### config.mk
export PLATFORM = asap7
export DESIGN_NAME = prog_clock_divider
export DESIGN_NICKNAME = d
export VERILOG_FILES = /design/src/rtl/prog_clock_divider.sv
export SDC_FILE = /design/constraint.sdc
export NUM_CORES = 1
export LEC_CHECK = 0
export ABC_AREA = 1
export BUFFER_PORTS_ARGS = -buffer_cell BUFx4_ASAP7_75t_R
export CORE_MARGIN = 1
export CORE_UTILIZATION = 40
export CORNER = BC
export CTS_BUF_LIST = BUFx2_ASAP7_75t_R BUFx4_ASAP7_75t_R BUFx8_ASAP7_75t_R
export DETAILED_ROUTE_END_ITERATION = 10
export SLEW_MARGIN = 20
export SYNTH_ARGS = -nofsm -noshare
export SYNTH_HDL_FRONTEND = slang
export SYNTH_SLANG_ARGS = --single-unit
### constraint.sdc
# times in ps, capacitances in fF
create_clock -name clk -period 290 [get_ports clk]
set_input_delay 29 -clock clk [delete_from_list [all_inputs] [get_ports clk]]
set_output_delay 29 -clock clk [all_outputs]
set_load 1 [all_outputs]
### src/rtl/prog_clock_divider.sv
// Programmable multi-channel tick/square divider plus legacy free-running count.
// Define CLKDIV_SYNC_EN to add a `sync` input that phase-aligns every channel.
module prog_clock_divider #(
  parameter int          CHANNELS    = 4,
  parameter int          WIDTH       = 26,
  parameter int          FREE_WIDTH  = 32,
  parameter int unsigned DEFAULT_DIV = 4
) (
  input  logic                        clk,
  input  logic                        reset,
  input  logic                        enable,
  input  logic                        load,
  input  logic [$clog2(CHANNELS)-1:0] load_ch,
  input  logic [WIDTH-1:0]            load_div,
`ifdef CLKDIV_SYNC_EN
  input  logic                        sync,
`endif
  output logic [FREE_WIDTH-1:0]       free_count,
  output logic [CHANNELS-1:0]         tick,
  output logic [CHANNELS-1:0]         square
);

  localparam int               CW      = $clog2(CHANNELS);
  localparam logic [WIDTH-1:0] DIV_RST = WIDTH'(DEFAULT_DIV);

  logic [WIDTH-1:0]    cnt [CHANNELS];
  logic [WIDTH-1:0]    div [CHANNELS];
  logic [CHANNELS-1:0] hit;
  logic [CHANNELS-1:0] term;

  // Terminal test uses cnt+1 so div-1 is never formed; cnt+1 cannot wrap
  // because cnt never exceeds div-1.
  always_comb begin
    for (int i = 0; i < CHANNELS; i++) begin
      hit[i]  = load && (load_ch == CW'(i));
      term[i] = (div[i] != '0) && ((cnt[i] + WIDTH'(1)) == div[i]);
    end
  end

  always_ff @(posedge clk or negedge reset) begin
    if (!reset) begin
      free_count <= '0;
      tick       <= '0;
      square     <= '0;
      for (int i = 0; i < CHANNELS; i++) begin
        cnt[i] <= '0;
        div[i] <= DIV_RST;
      end
    end else begin
      free_count <= free_count + FREE_WIDTH'(1);
      for (int i = 0; i < CHANNELS; i++) begin
        if (hit[i]) begin
          div[i]  <= load_div;
          cnt[i]  <= '0;
          tick[i] <= 1'b0;
`ifdef CLKDIV_SYNC_EN
          if (sync) square[i] <= 1'b0;
        end else if (sync) begin
          cnt[i]    <= '0;
          tick[i]   <= 1'b0;
          square[i] <= 1'b0;
`endif
        end else if (enable && (div[i] != '0)) begin
          if (term[i]) begin
            cnt[i]    <= '0;
            tick[i]   <= 1'b1;
            square[i] <= ~square[i];
          end else begin
            cnt[i]  <= cnt[i] + WIDTH'(1);
            tick[i] <= 1'b0;
          end
        end else begin
          // Disabled or switched-off channel: hold count and square.
          tick[i] <= 1'b0;
        end
      end
    end
  end

endmodule

After elaboration in Yosys (flattened, before gate mapping)
Cells that the tools add are included.

Register bits: 248. Input port bits: 32. Output and inout bits: 40.

$add $sub $neg: 5. Eq/ne operators: 7. Muxes and demuxes: 24. Bitwise operators: 8. Reductions and logical operators: 25.

Operator list (count): $mux 26 (12); $add 26x1->26 const B (4); $eq 26x26->1 (4); $reduce_bool 26->1 (4); $add 32x1->32 const B (1); $logic_and 1x1->1 (12); $mux 1 (12); $reduce_and 3->1 (4); $not 1->1 (8); $reduce_bool 2->1 (4); $eq 2x2->1 const B (2); $eq 2x1->1 const B (1); $logic_not 2->1 (1).

Longest topological paths before layout
Gate-level depths: netlist (run 1).

Depth after elaboration: 6. Mapped depth: 18. Mapped depth without buffers: 16.

Worst setup path after synthesis (run 1)
Ideal clock, no wire load.

Kind: register to register. Start: reg cnt[52] in the netlist's numbering. End: reg cnt[57] in the netlist's numbering. Library setup time: 15.4 ps. Data arrival time: 312.1 ps. Data required time: 274.6 ps. Path slack: -37.5 ps. Stages on the path, launching flop included: 15. Path buffers: 1. Cell sequence: DFFASRHQNx1 -> NOR2x2 -> NAND2x2 -> NOR2x2 -> NAND2x2 -> XOR2x2 -> XNOR2x2 -> NAND2x1 -> NOR2x1 -> NAND2x1 -> NOR2x2 -> NAND3x2 -> BUFx12f -> NAND2x1 -> OAI21x1.

Longest elaborated chain between the ends: 6.

Ends and longest elaborated chain: from (decl) (line 26) `logic [WIDTH-1:0] cnt [CHANNELS];`; from (signal, indexed assignment) (line 69) `cnt[i] <= cnt[i] + WIDTH'(1);`; $add 26x1->26 * (line 36, 69); $eq 26x26->1 (line 36) `term[i] = (div[i] != '0) && ((cnt[i] + WIDTH'(1)) == div[i]);`; $logic_and 1x1->1 (line 36); $mux 26 * (line 64) `if (term[i]) begin`; $mux 26 * (line 63) `end else if (enable && (div[i] != '0)) begin`; $mux 26 * (line 52) `if (hit[i]) begin`.

Every way passes the cells marked *; elsewhere a longest branch is shown, timed or not. The select of a mux whose other input is x is not followed. A chain may end at the register's enable or synchronous reset.

Worst setup path after layout (run 1)
Start: reg cnt[81] in the netlist's numbering. End: reg cnt[95] in the netlist's numbering.

Same word-level chain as after synthesis.

==> results of run 1 <==
-- routing by layer --
layer  share of wire [%]  vias up  wire length [µm]  global-route usage, %
M7                     0        -                 0                      0
M6                     0        0                 0                      0
M5                   1.7        0               107                   1.22
M4                   6.9      100               443                   1.35
M3                    49      778              3170                   18.7
M2                    42    11547              2690                   23.6
M1                     -     7869                 -                      -
-- flip-flops by register name (all words and copies together), names as in the netlist --
name / cells
tick: 4
cnt: 104
free_count: 32
square: 4
div: 104
-- area by class of cell --
type | count | area, µm²
Sequential cell | 248 | 94.0
Multi-Input combinational cell | 1592 | 173
Fill cell | 3763 | 361
Clock inverter | 10 | 0.729
Inverter | 279 | 12.5
Clock buffer | 46 | 7.74
Tie cell | 248 | 10.8
Tap cell | 246 | 7.17
Timing Repair Buffer | 397 | 37.6
-- where the power goes --
group | leakage, nW | internal [mW] | switching [mW]
clock | 7.16 | 0.695 | 0.510
combinational | 171 | 0.721 | 0.778
sequential | 26.6 | 1.06 | 0.179
-- placed cells by master, fill, tap and decap left out, drive strengths merged, types with 2 or more instances in the layout --
| cell type | Yosys | final |
|---|---|---|
| BUF | 82 | 443 |
| NOR2 | 376 | 376 |
| NAND2 | 366 | 366 |
| INV | 279 | 289 |
| DFFASRHQN | 248 | 248 |
| TIEHI | 1 | 248 |
| OAI21 | 215 | 215 |
| XOR2 | 129 | 129 |
| AO21 | 115 | 115 |
| AND2 | 70 | 70 |
| NAND3 | 70 | 70 |
| AOI21 | 62 | 62 |
| AND3 | 53 | 53 |
| AND4 | 38 | 38 |
| NOR3 | 35 | 35 |
| XNOR2 | 22 | 22 |
| OR4 | 9 | 9 |
| OA21 | 9 | 9 |
| OR2 | 9 | 9 |
| OR3 | 6 | 6 |
| OAI22 | 4 | 4 |
| AOI211 | 2 | 2 |
-- timing repair --
item	CTS	global route
hold endpoints to repair	152	0
setup buffers	13	32
hold buffers	56	0
cloned	4	5
resized for setup	31	44
setup endpoints to repair	82	114
pin swaps	22	45
-- cells by family after synthesis --
| family | share of synthesized area (%) |
|---|---|
| AO/OA/AOI/OAI | 15.6 |
| buffers and inverters | 7.00 |
| other | 0.0154 |
| XOR/XNOR | 8.52 |
| AND/OR/NAND/NOR | 35.9 |
| flip-flops | 33.0 |
-- worst max-delay path, cell delays in order (launching register included) --
cell	delay [ps]
DFFASRHQNx1	45
NOR2x1	14
NAND2x1	13
NOR2x2	21
NAND2x2	20
BUFx6f	19
NOR2x2	12
NOR2x1	13
OAI21x1	11
NAND2x1	8
NAND2x1	11
NOR2x1	14
NAND3x2	25
BUFx6f	21
OAI21x1	10
OAI21x1	11
-- through the flow --
stage                     std cells  power [mW]
after detailed placement       2900        2.70
final                          3066        3.94
after global placement         2900        2.68
after global routing           3066        4.08
after floorplan                2449        2.42
after CTS                      3029        3.93
-- worst min-delay path by stage --
stage | from | end | slack, ps | depth (start not counted)
2_1_floorplan | reset | div[28] | 3 | 0
3_3_place_gp | free_count[0] | free_count[0] | 46 | 1
3_5_place_dp | free_count[0] | free_count[0] | 47 | 1
4_1_cts | reset | cnt[83] | 2 | 4
5_1_grt | reset | cnt[83] | 4 | 4
6_report | reset | div[78] | 7 | 4
==> flow_summary.yaml, run 1 <==
timing:
  rsz0062_at_grt: "yes"
  clock_skew_ps: 4.75
  min_period_ps: 297
  layout_setup_ws_ps: -7.02
  whs_ps: 7.25
  fmax_mhz: 3370
  final-setup-viol-count: 91
  fin_crit_sh_pct: 102
  slew_headroom_pct: 44.9
  hold_viol_final: 0
  drv_slew: 0
  tightest_slew_ps: 176
  setup_tns_ps: -273
drt:
  antenna_left: 0
  vias_per_cell: 6.62
  wl_per_cell_um: 2.09
  route.vias.total: 20294
  firstDrtPassIters: 4
  drt_iter0_markers: 378
  drt_wl_total_mm: 6.41
  drcViolationCount: 0
worst_hold_path:
  min-delay-path-class: "primary input to asynchronous set/reset pin"
critical_path:
  r2r_start: "cnt[81]"
  r2r_slack_ps: -7
  r2r-end: "cnt[95]"
  cp.arrival_ps: 350
  endpoint: "cnt[95]"
  r2r_cells: 15
  crit_start: "cnt[81]"
  crit_type: "flip-flop to flip-flop"
  crit_required_ps: 343
  crit_path_end_kind: "flip-flop"
  crit_path_max_fanout: 7
  crit_path_start_kind: "flip-flop"
yosys:
  post_synth.cell_area_avg_um2: 0.129
  synthTopCellsByArea: "DFFASRHQNx1 33%, NOR2x1 11%, NAND2x1 11%"
  syn_inst: 2202
  yosys.area.top_type: "DFFASRHQNx1"
  yosysUniqueCellTypes: 41
  syn_area_um2: 285
  synth_top_area_share_pct: 33.0
  yosysSeqAreaShare_pct: 33.0
  synth-main-ff-cell: "DFFASRHQNx1"
  yosysWarnings: 1
  ys_ff_latch: 248
  synth_most_common_cell: "NOR2x1"
  async_flop_share_pct: 100
  synth_common_cells: "358 x NOR2x1, 347 x NAND2x1, 272 x INVx1"
pwr:
  vdd_drop_max_mv: 5.35
  p_leak_nw: 205
  p_per_area_mw_per_mm2: 11500
clock_network:
  clock-sinks: 248
  cts_buffer_depth: 3
  clk_latency_ps: 69
  cts_tree: "done"
  cts_buffers: 31
  ctsRootBufferMaster: "BUFx8"
  path_clk_slew_ps: 12
  h-tree-depth: 1
die:
  rows: 98
  core-area_um2: 704
  die-area_um2: 822
  die_y_um: 28.7
  die_x_um: 28.7
  initial_core_util_pct: 40.4
  io_pins: 72
flow_run:
  cap_viol_max_count: 0
global_route:
  first_global_vias: 18497
  grt_max_degree: 60
  grt.total_usage_pct: 9.22
  grt-ovfl-total: 0
  grt_pass1_wl_mm: 9.87
place:
  place_ws_ps: -5.44
  place_congestion: 0.592
  io_buffers: 71
  dpl.hpwl_mm: 4.85
  placed_area_um2: 323
finish:
  design_area_um2: 344
  syn2layout_area_growth_pct: 20.7
  layout-drive-gt1-share_pct: 28.1
  fin_util_pct: 48.8
  fin_nets: 2829
  diodes: 0
status:
  status: "complete, but fails checks"
  violations: "setup timing"
No activity file was read; power rests on OpenSTA's default activity.
==> inputs of run 2 (changes only) <==
--- a/config.mk
+++ b/config.mk
@@ -12,6 +12,7 @@
 export CORNER = BC
 export CTS_BUF_LIST = BUFx2_ASAP7_75t_R BUFx4_ASAP7_75t_R BUFx8_ASAP7_75t_R
 export DETAILED_ROUTE_END_ITERATION = 10
+export RECOVER_POWER = 50
 export SLEW_MARGIN = 20
 export SYNTH_ARGS = -nofsm -noshare
 export SYNTH_HDL_FRONTEND = slang
==> run 2 against run 1 <==
Fmax is 0.12% lower. Via count is 0.15% higher. Utilization is essentially flat. Critical endpoint unchanged. Flip-flop and latch count is the same. Clock skew up 0.094 ps. Cell count did not move. Die area unchanged. Combinational power about the same. The flow still finishes with violations (setup timing). Wire length about the same. Sequential share of layout area about the same.
==> flow_summary.yaml, run 2 (same netlist as run 1, synthesis figures left out) <==
die:
  core-area_um2: 704
  io_pins: 72
  rows: 98
  die_y_um: 28.7
  initial_core_util_pct: 40.4
  die-area_um2: 822
  die_x_um: 28.7
timing:
  drv_slew: 0
  fmax_mhz: 3360
  hold_viol_final: 0
  slew_headroom_pct: 43.4
  layout_setup_ws_ps: -7.39
  tightest_slew_ps: 181
  final-setup-viol-count: 89
  min_period_ps: 297
  setup_tns_ps: -250
  fin_crit_sh_pct: 103
  rsz0062_at_grt: "yes"
  clock_skew_ps: 4.85
clock_network:
  clk_latency_ps: 69
  cts_buffers: 31
  ctsRootBufferMaster: "BUFx8"
  clock-sinks: 248
  cts_buffer_depth: 3
  path_clk_slew_ps: 12
  h-tree-depth: 1
  cts_tree: "done"
global_route:
  grt-ovfl-total: 0
  grt.total_usage_pct: 9.22
  grt_pass1_wl_mm: 9.87
  grt_max_degree: 60
  first_global_vias: 18497
critical_path:
  cpPeakStageDelay_ps: 45
  critPathBufInv: 2
  crit_slowest_cell: "DFFASRHQNx1"
  cpLargestDelayFamily: "simple AND/OR/NAND/NOR gates"
  crit_type: "flip-flop to flip-flop"
  path_cells: "NOR2x1 > NAND2x1 > NOR2x2 > NAND2x2 > BUFx6f > NOR2x2 > NOR2x1 > OAI21x1 > NAND2x1 > NAND2x1 > NOR2x1 > NAND3x2 > BUFx6f > OAI21x1 > OAI21x1"
  cp.arrival_ps: 351
  crit_path_start_kind: "flip-flop"
  crit_required_ps: 343
  crit_path_end_kind: "flip-flop"
  crit_path_max_fanout: 7
pwr:
  p_per_area_mw_per_mm2: 11500
  netSwitchingPower_mw: 1.47
  intPower_mw: 2.47
  power_frac_comb_pct: 38.0
  seq_power_share_pct: 31.4
  p_sw_share_pct: 37.2
  vdd_drop_max_mv: 5.34
  total_power_mw: 3.94
  p_leak_nw: 204
  clkPwrFrac_pct: 30.6
place:
  place_congestion: 0.592
  dpl.hpwl_mm: 4.85
  placed_area_um2: 323
  io_buffers: 71
flow_run:
  cap_viol_max_count: 0
finish:
  fillers: 3771
  top_regs: "cnt x104, div x104, free_count x32"
  fin_nets: 2829
  diodes: 0
  final_common_cell: "NOR2x1"
  layout-drive-gt1-share_pct: 28.1
  syn2layout_area_growth_pct: 20.6
  fin_util_pct: 48.7
  final_cell_mix: "347 x NOR2x1, 326 x NAND2x1, 263 x INVx1"
  design_area_um2: 343
drt:
  wl_per_cell_um: 2.09
  routed-wl-m4_um: 454
  firstDrtPassIters: 5
  drt_wl_total_mm: 6.40
  drt_iter0_markers: 371
  wl_m2_mm: 2.67
  routed-wl-m3_mm: 3.17
  drcViolationCount: 0
  vias_per_cell: 6.63
  route.vias.total: 20324
  antenna_left: 0
status:
  status: "complete, but fails checks"
  violations: "setup timing"
worst_hold_path:
  min-delay-path-class: "primary input to flip-flop"
[run 2: changes by cell type in the layout (fill, tap and decap cells not counted)]
cell / change
BUFx6f: -2
BUFx3: -8
BUFx5: -1
BUFx2: +11
[run 2: per-layer routing]
metal / track usage, % / share of wire, %
M2: 23.6 / 42
M6: 0 / 0
M5: 1.22 / 1.7
M7: 0 / 0
M3: 18.7 / 50
M4: 1.35 / 7.1
[run 2: final timing paths]
check	start	end	slack (ps)	depth (start not counted)
max	cnt[81]	cnt[95]	-7	15
min in group asynchronous	reset	div[78]	13	4
min	load_div[1]	div[1]	11	4
min reg2reg	free_count[0]	free_count[0]	48	1
max reg2reg	cnt[81]	cnt[95]	-7	15
max in group asynchronous	reset	free_count[1]	173	5
[run 2: stage by stage]
stage | setup slack, ps | instances | hold slack, ps
after floorplan | -35.6 | 2449 | 3.21
after global placement | -1.32 | 2900 | 46.1
after detailed placement | -5.44 | 2900 | 46.6
after CTS | -4.53 | 3029 | 1.66
after global routing | -15.8 | 3066 | 6.08
final | -7.39 | 3066 | 10.7
[run 2: timing repair]
action,in CTS,in global routing
hold endpoints to repair,152,0
pin swaps,22,45
resized for setup,31,44
setup buffers,13,32
endpoints found under the setup margin,82,114
hold buffers,56,0
gates cloned,4,5
[run 2: area by class of cell]
class | instances | area (µm²) | share of cell area, %
Timing Repair Buffer | 397 | 37.3 | 10.9
Tie cell | 248 | 10.8 | 3.16
Multi-Input combinational cell | 1592 | 173 | 50.4
Sequential cell | 248 | 94.0 | 27.4
Clock buffer | 46 | 7.74 | 2.25
Clock inverter | 10 | 0.729 | 0.212
Tap cell | 246 | 7.17 | 2.09
Inverter | 279 | 12.5 | 3.63
[run 2: power groups by stage]
stage | combinational [mW] | clock, mW | sequential (mW)
final | 1.50 | 1.21 | 1.24
after global routing | 1.56 | 1.27 | 1.25
after global placement | 1.43 | 0 | 1.25
after CTS | 1.48 | 1.22 | 1.24
after floorplan | 1.18 | 0 | 1.24
after detailed placement | 1.44 | 0 | 1.25
[run 2: worst min-delay path: cells and delay by family]
family                 cells  cell delay [ps]
AO/OA/AOI/OAI              1               17
buffers and inverters      3               45
==> inputs of run 3 (changes only) <==
--- a/config.mk
+++ b/config.mk
@@ -13,6 +13,7 @@
 export CTS_BUF_LIST = BUFx2_ASAP7_75t_R BUFx4_ASAP7_75t_R BUFx8_ASAP7_75t_R
 export DETAILED_ROUTE_END_ITERATION = 10
 export RECOVER_POWER = 50
+export SKIP_CTS_REPAIR_TIMING = 1
 export SLEW_MARGIN = 20
 export SYNTH_ARGS = -nofsm -noshare
 export SYNTH_HDL_FRONTEND = slang
==> run 3 against run 2 <==
Non-clock buffer count decreased by 2. Critical path depth shrank 2. Global-route usage fell by 0.18 points. Critical path type unchanged. Via count fell by 0.30%. Wire length down 0.48%. Count of clock-buffer cells in the layout unchanged. Setup slack got worse by 5.1 ps. Utilization barely moved. Clock power barely moved. The flow still finishes with violations (setup timing).
==> flow_summary.yaml, run 3 (same netlist as run 1, synthesis figures left out) <==
drt:
  firstDrtPassIters: 4
  vias_per_cell: 6.61
  drcViolationCount: 0
  drt_iter0_markers: 375
  wl_per_cell_um: 2.08
  antenna_left: 0
  drt_wl_total_mm: 6.37
  route.vias.total: 20263
die:
  io_pins: 72
  rows: 98
  die_y_um: 28.7
  initial_core_util_pct: 40.4
  die_x_um: 28.7
  die-area_um2: 822
  core-area_um2: 704
place:
  place_congestion: 0.592
  placed_area_um2: 323
  io_buffers: 71
  dpl.hpwl_mm: 4.85
finish:
  final-seq-area_um2: 94.0
  diodes: 0
  design_area_um2: 343
  syn2layout_area_growth_pct: 20.6
  fin_nets: 2827
  layout-drive-gt1-share_pct: 28.0
  multi_input_area_um2: 173
  final_common_cell: "NOR2x1"
  final_cell_mix: "348 x NOR2x1, 323 x NAND2x1, 266 x INVx1"
  top_regs: "cnt x104, div x104, free_count x32"
  fillers: 3775
worst_hold_path:
  min_to: "div[3]"
  min-delay-path-class: "primary input to flip-flop"
  hold_path.startpoint: "load_div[3]"
  whs_path_depth: 4
pwr:
  vdd_drop_max_mv: 5.20
  p_per_area_mw_per_mm2: 11500
  p_leak_nw: 204
timing:
  tightest_slew_ps: 266
  fmax_mhz: 3310
  setup_tns_ps: -427
  hold_viol_final: 0
  final-setup-viol-count: 82
  min_period_ps: 303
  slew_headroom_pct: 17.0
  rsz0062_at_grt: "yes"
  clock_skew_ps: 4.68
  fin_crit_sh_pct: 104
  layout_setup_ws_ps: -12.5
  drv_slew: 0
clock_network:
  cts_buffers: 31
  ctsRootBufferMaster: "BUFx8"
  path_clk_slew_ps: 12
  cts_tree: "done"
  cts_buffer_depth: 3
  clk_latency_ps: 68
  h-tree-depth: 1
  clock-sinks: 248
critical_path:
  r2r_start: "cnt[82]"
  crit_path_start_kind: "flip-flop"
  crit_path_max_fanout: 7
  r2r_cells: 13
  cp.arrival_ps: 356
  r2r_slack_ps: -13
  crit_path_end_kind: "flip-flop"
  crit_type: "flip-flop to flip-flop"
  crit_required_ps: 343
  r2r-end: "cnt[95]"
status:
  status: "complete, but fails checks"
  violations: "setup timing"
global_route:
  grt.total_usage_pct: 9.04
  grt_max_degree: 60
  first_global_vias: 18113
  grt-ovfl-total: 0
  grt_pass1_wl_mm: 9.66
flow_run:
  cap_viol_max_count: 0
## run 3: cell count changes in the layout (fill, tap and decap cells not counted), sizes merged
| cell | change |
|---|---|
| BUF | -2 |
## run 3: worst max path at each step
stage / startpoint / to / slack, ps / depth (start not counted)
after CTS: cnt[82] / cnt[97] / -11 / 14
after detailed placement: cnt[82] / cnt[95] / -5 / 14
after global routing: cnt[82] / cnt[95] / -18 / 13
after floorplan: cnt[52] / cnt[57] / -36 / 14
after global placement: cnt[82] / cnt[103] / -1 / 14
final: cnt[82] / cnt[95] / -13 / 13
## run 3: area by class of cell
| type | instances | share of cell area [%] |
|---|---|---|
| multi-input cells | 1592 | 50.5 |
| flip-flops and latches | 248 | 27.4 |
| repair buffers | 395 | 10.8 |
| inverters | 279 | 3.62 |
| tie cells | 248 | 3.16 |
| clock buffers | 46 | 2.26 |
| well taps | 246 | 2.09 |
| clock inverters | 10 | 0.212 |
## run 3: per-stage QoR
stage | instances | setup WS [ps] | power [mW] | hold WS (ps) | utilization (%)
after floorplan | 2449 | -35.6 | 2.42 | 3.21 | -
after global placement | 2900 | -1.32 | 2.68 | 46.1 | 45.9
after detailed placement | 2900 | -5.44 | 2.70 | 46.6 | 45.9
after CTS | 2956 | -11.4 | 3.90 | -21.5 | 47.1
after global routing | 3064 | -17.9 | 4.08 | 6.00 | 48.7
final | 3064 | -12.5 | 3.94 | 11.0 | 48.7
## run 3: metal layers
metal  track usage [%]  vias up  wire length [µm]
M6                   0        0                 0
M7                   0        -                 0
M3                18.1      767              3140
M1                   -     7865                 -
M2                23.2    11523              2700
M4                1.42      108               421
M5                1.33        0               118
## run 3: report_power, final
part           internal, mW  switching, mW
clock                 0.695          0.510
combinational         0.720          0.782
sequential             1.06          0.179
## run 3: critical path, cell delays in order, from the launching register on
cell,delay [ps]
DFFASRHQNx1,44
NOR2x1,15
NAND2x1,18
NOR2x2,22
NAND2x2,28
NOR2x2,15
XOR2x2,25
XNOR2x1,18
NAND2x1,12
NOR2x1,13
NAND3x2,23
BUFx6f,20
OAI21x1,11
OAI21x1,11
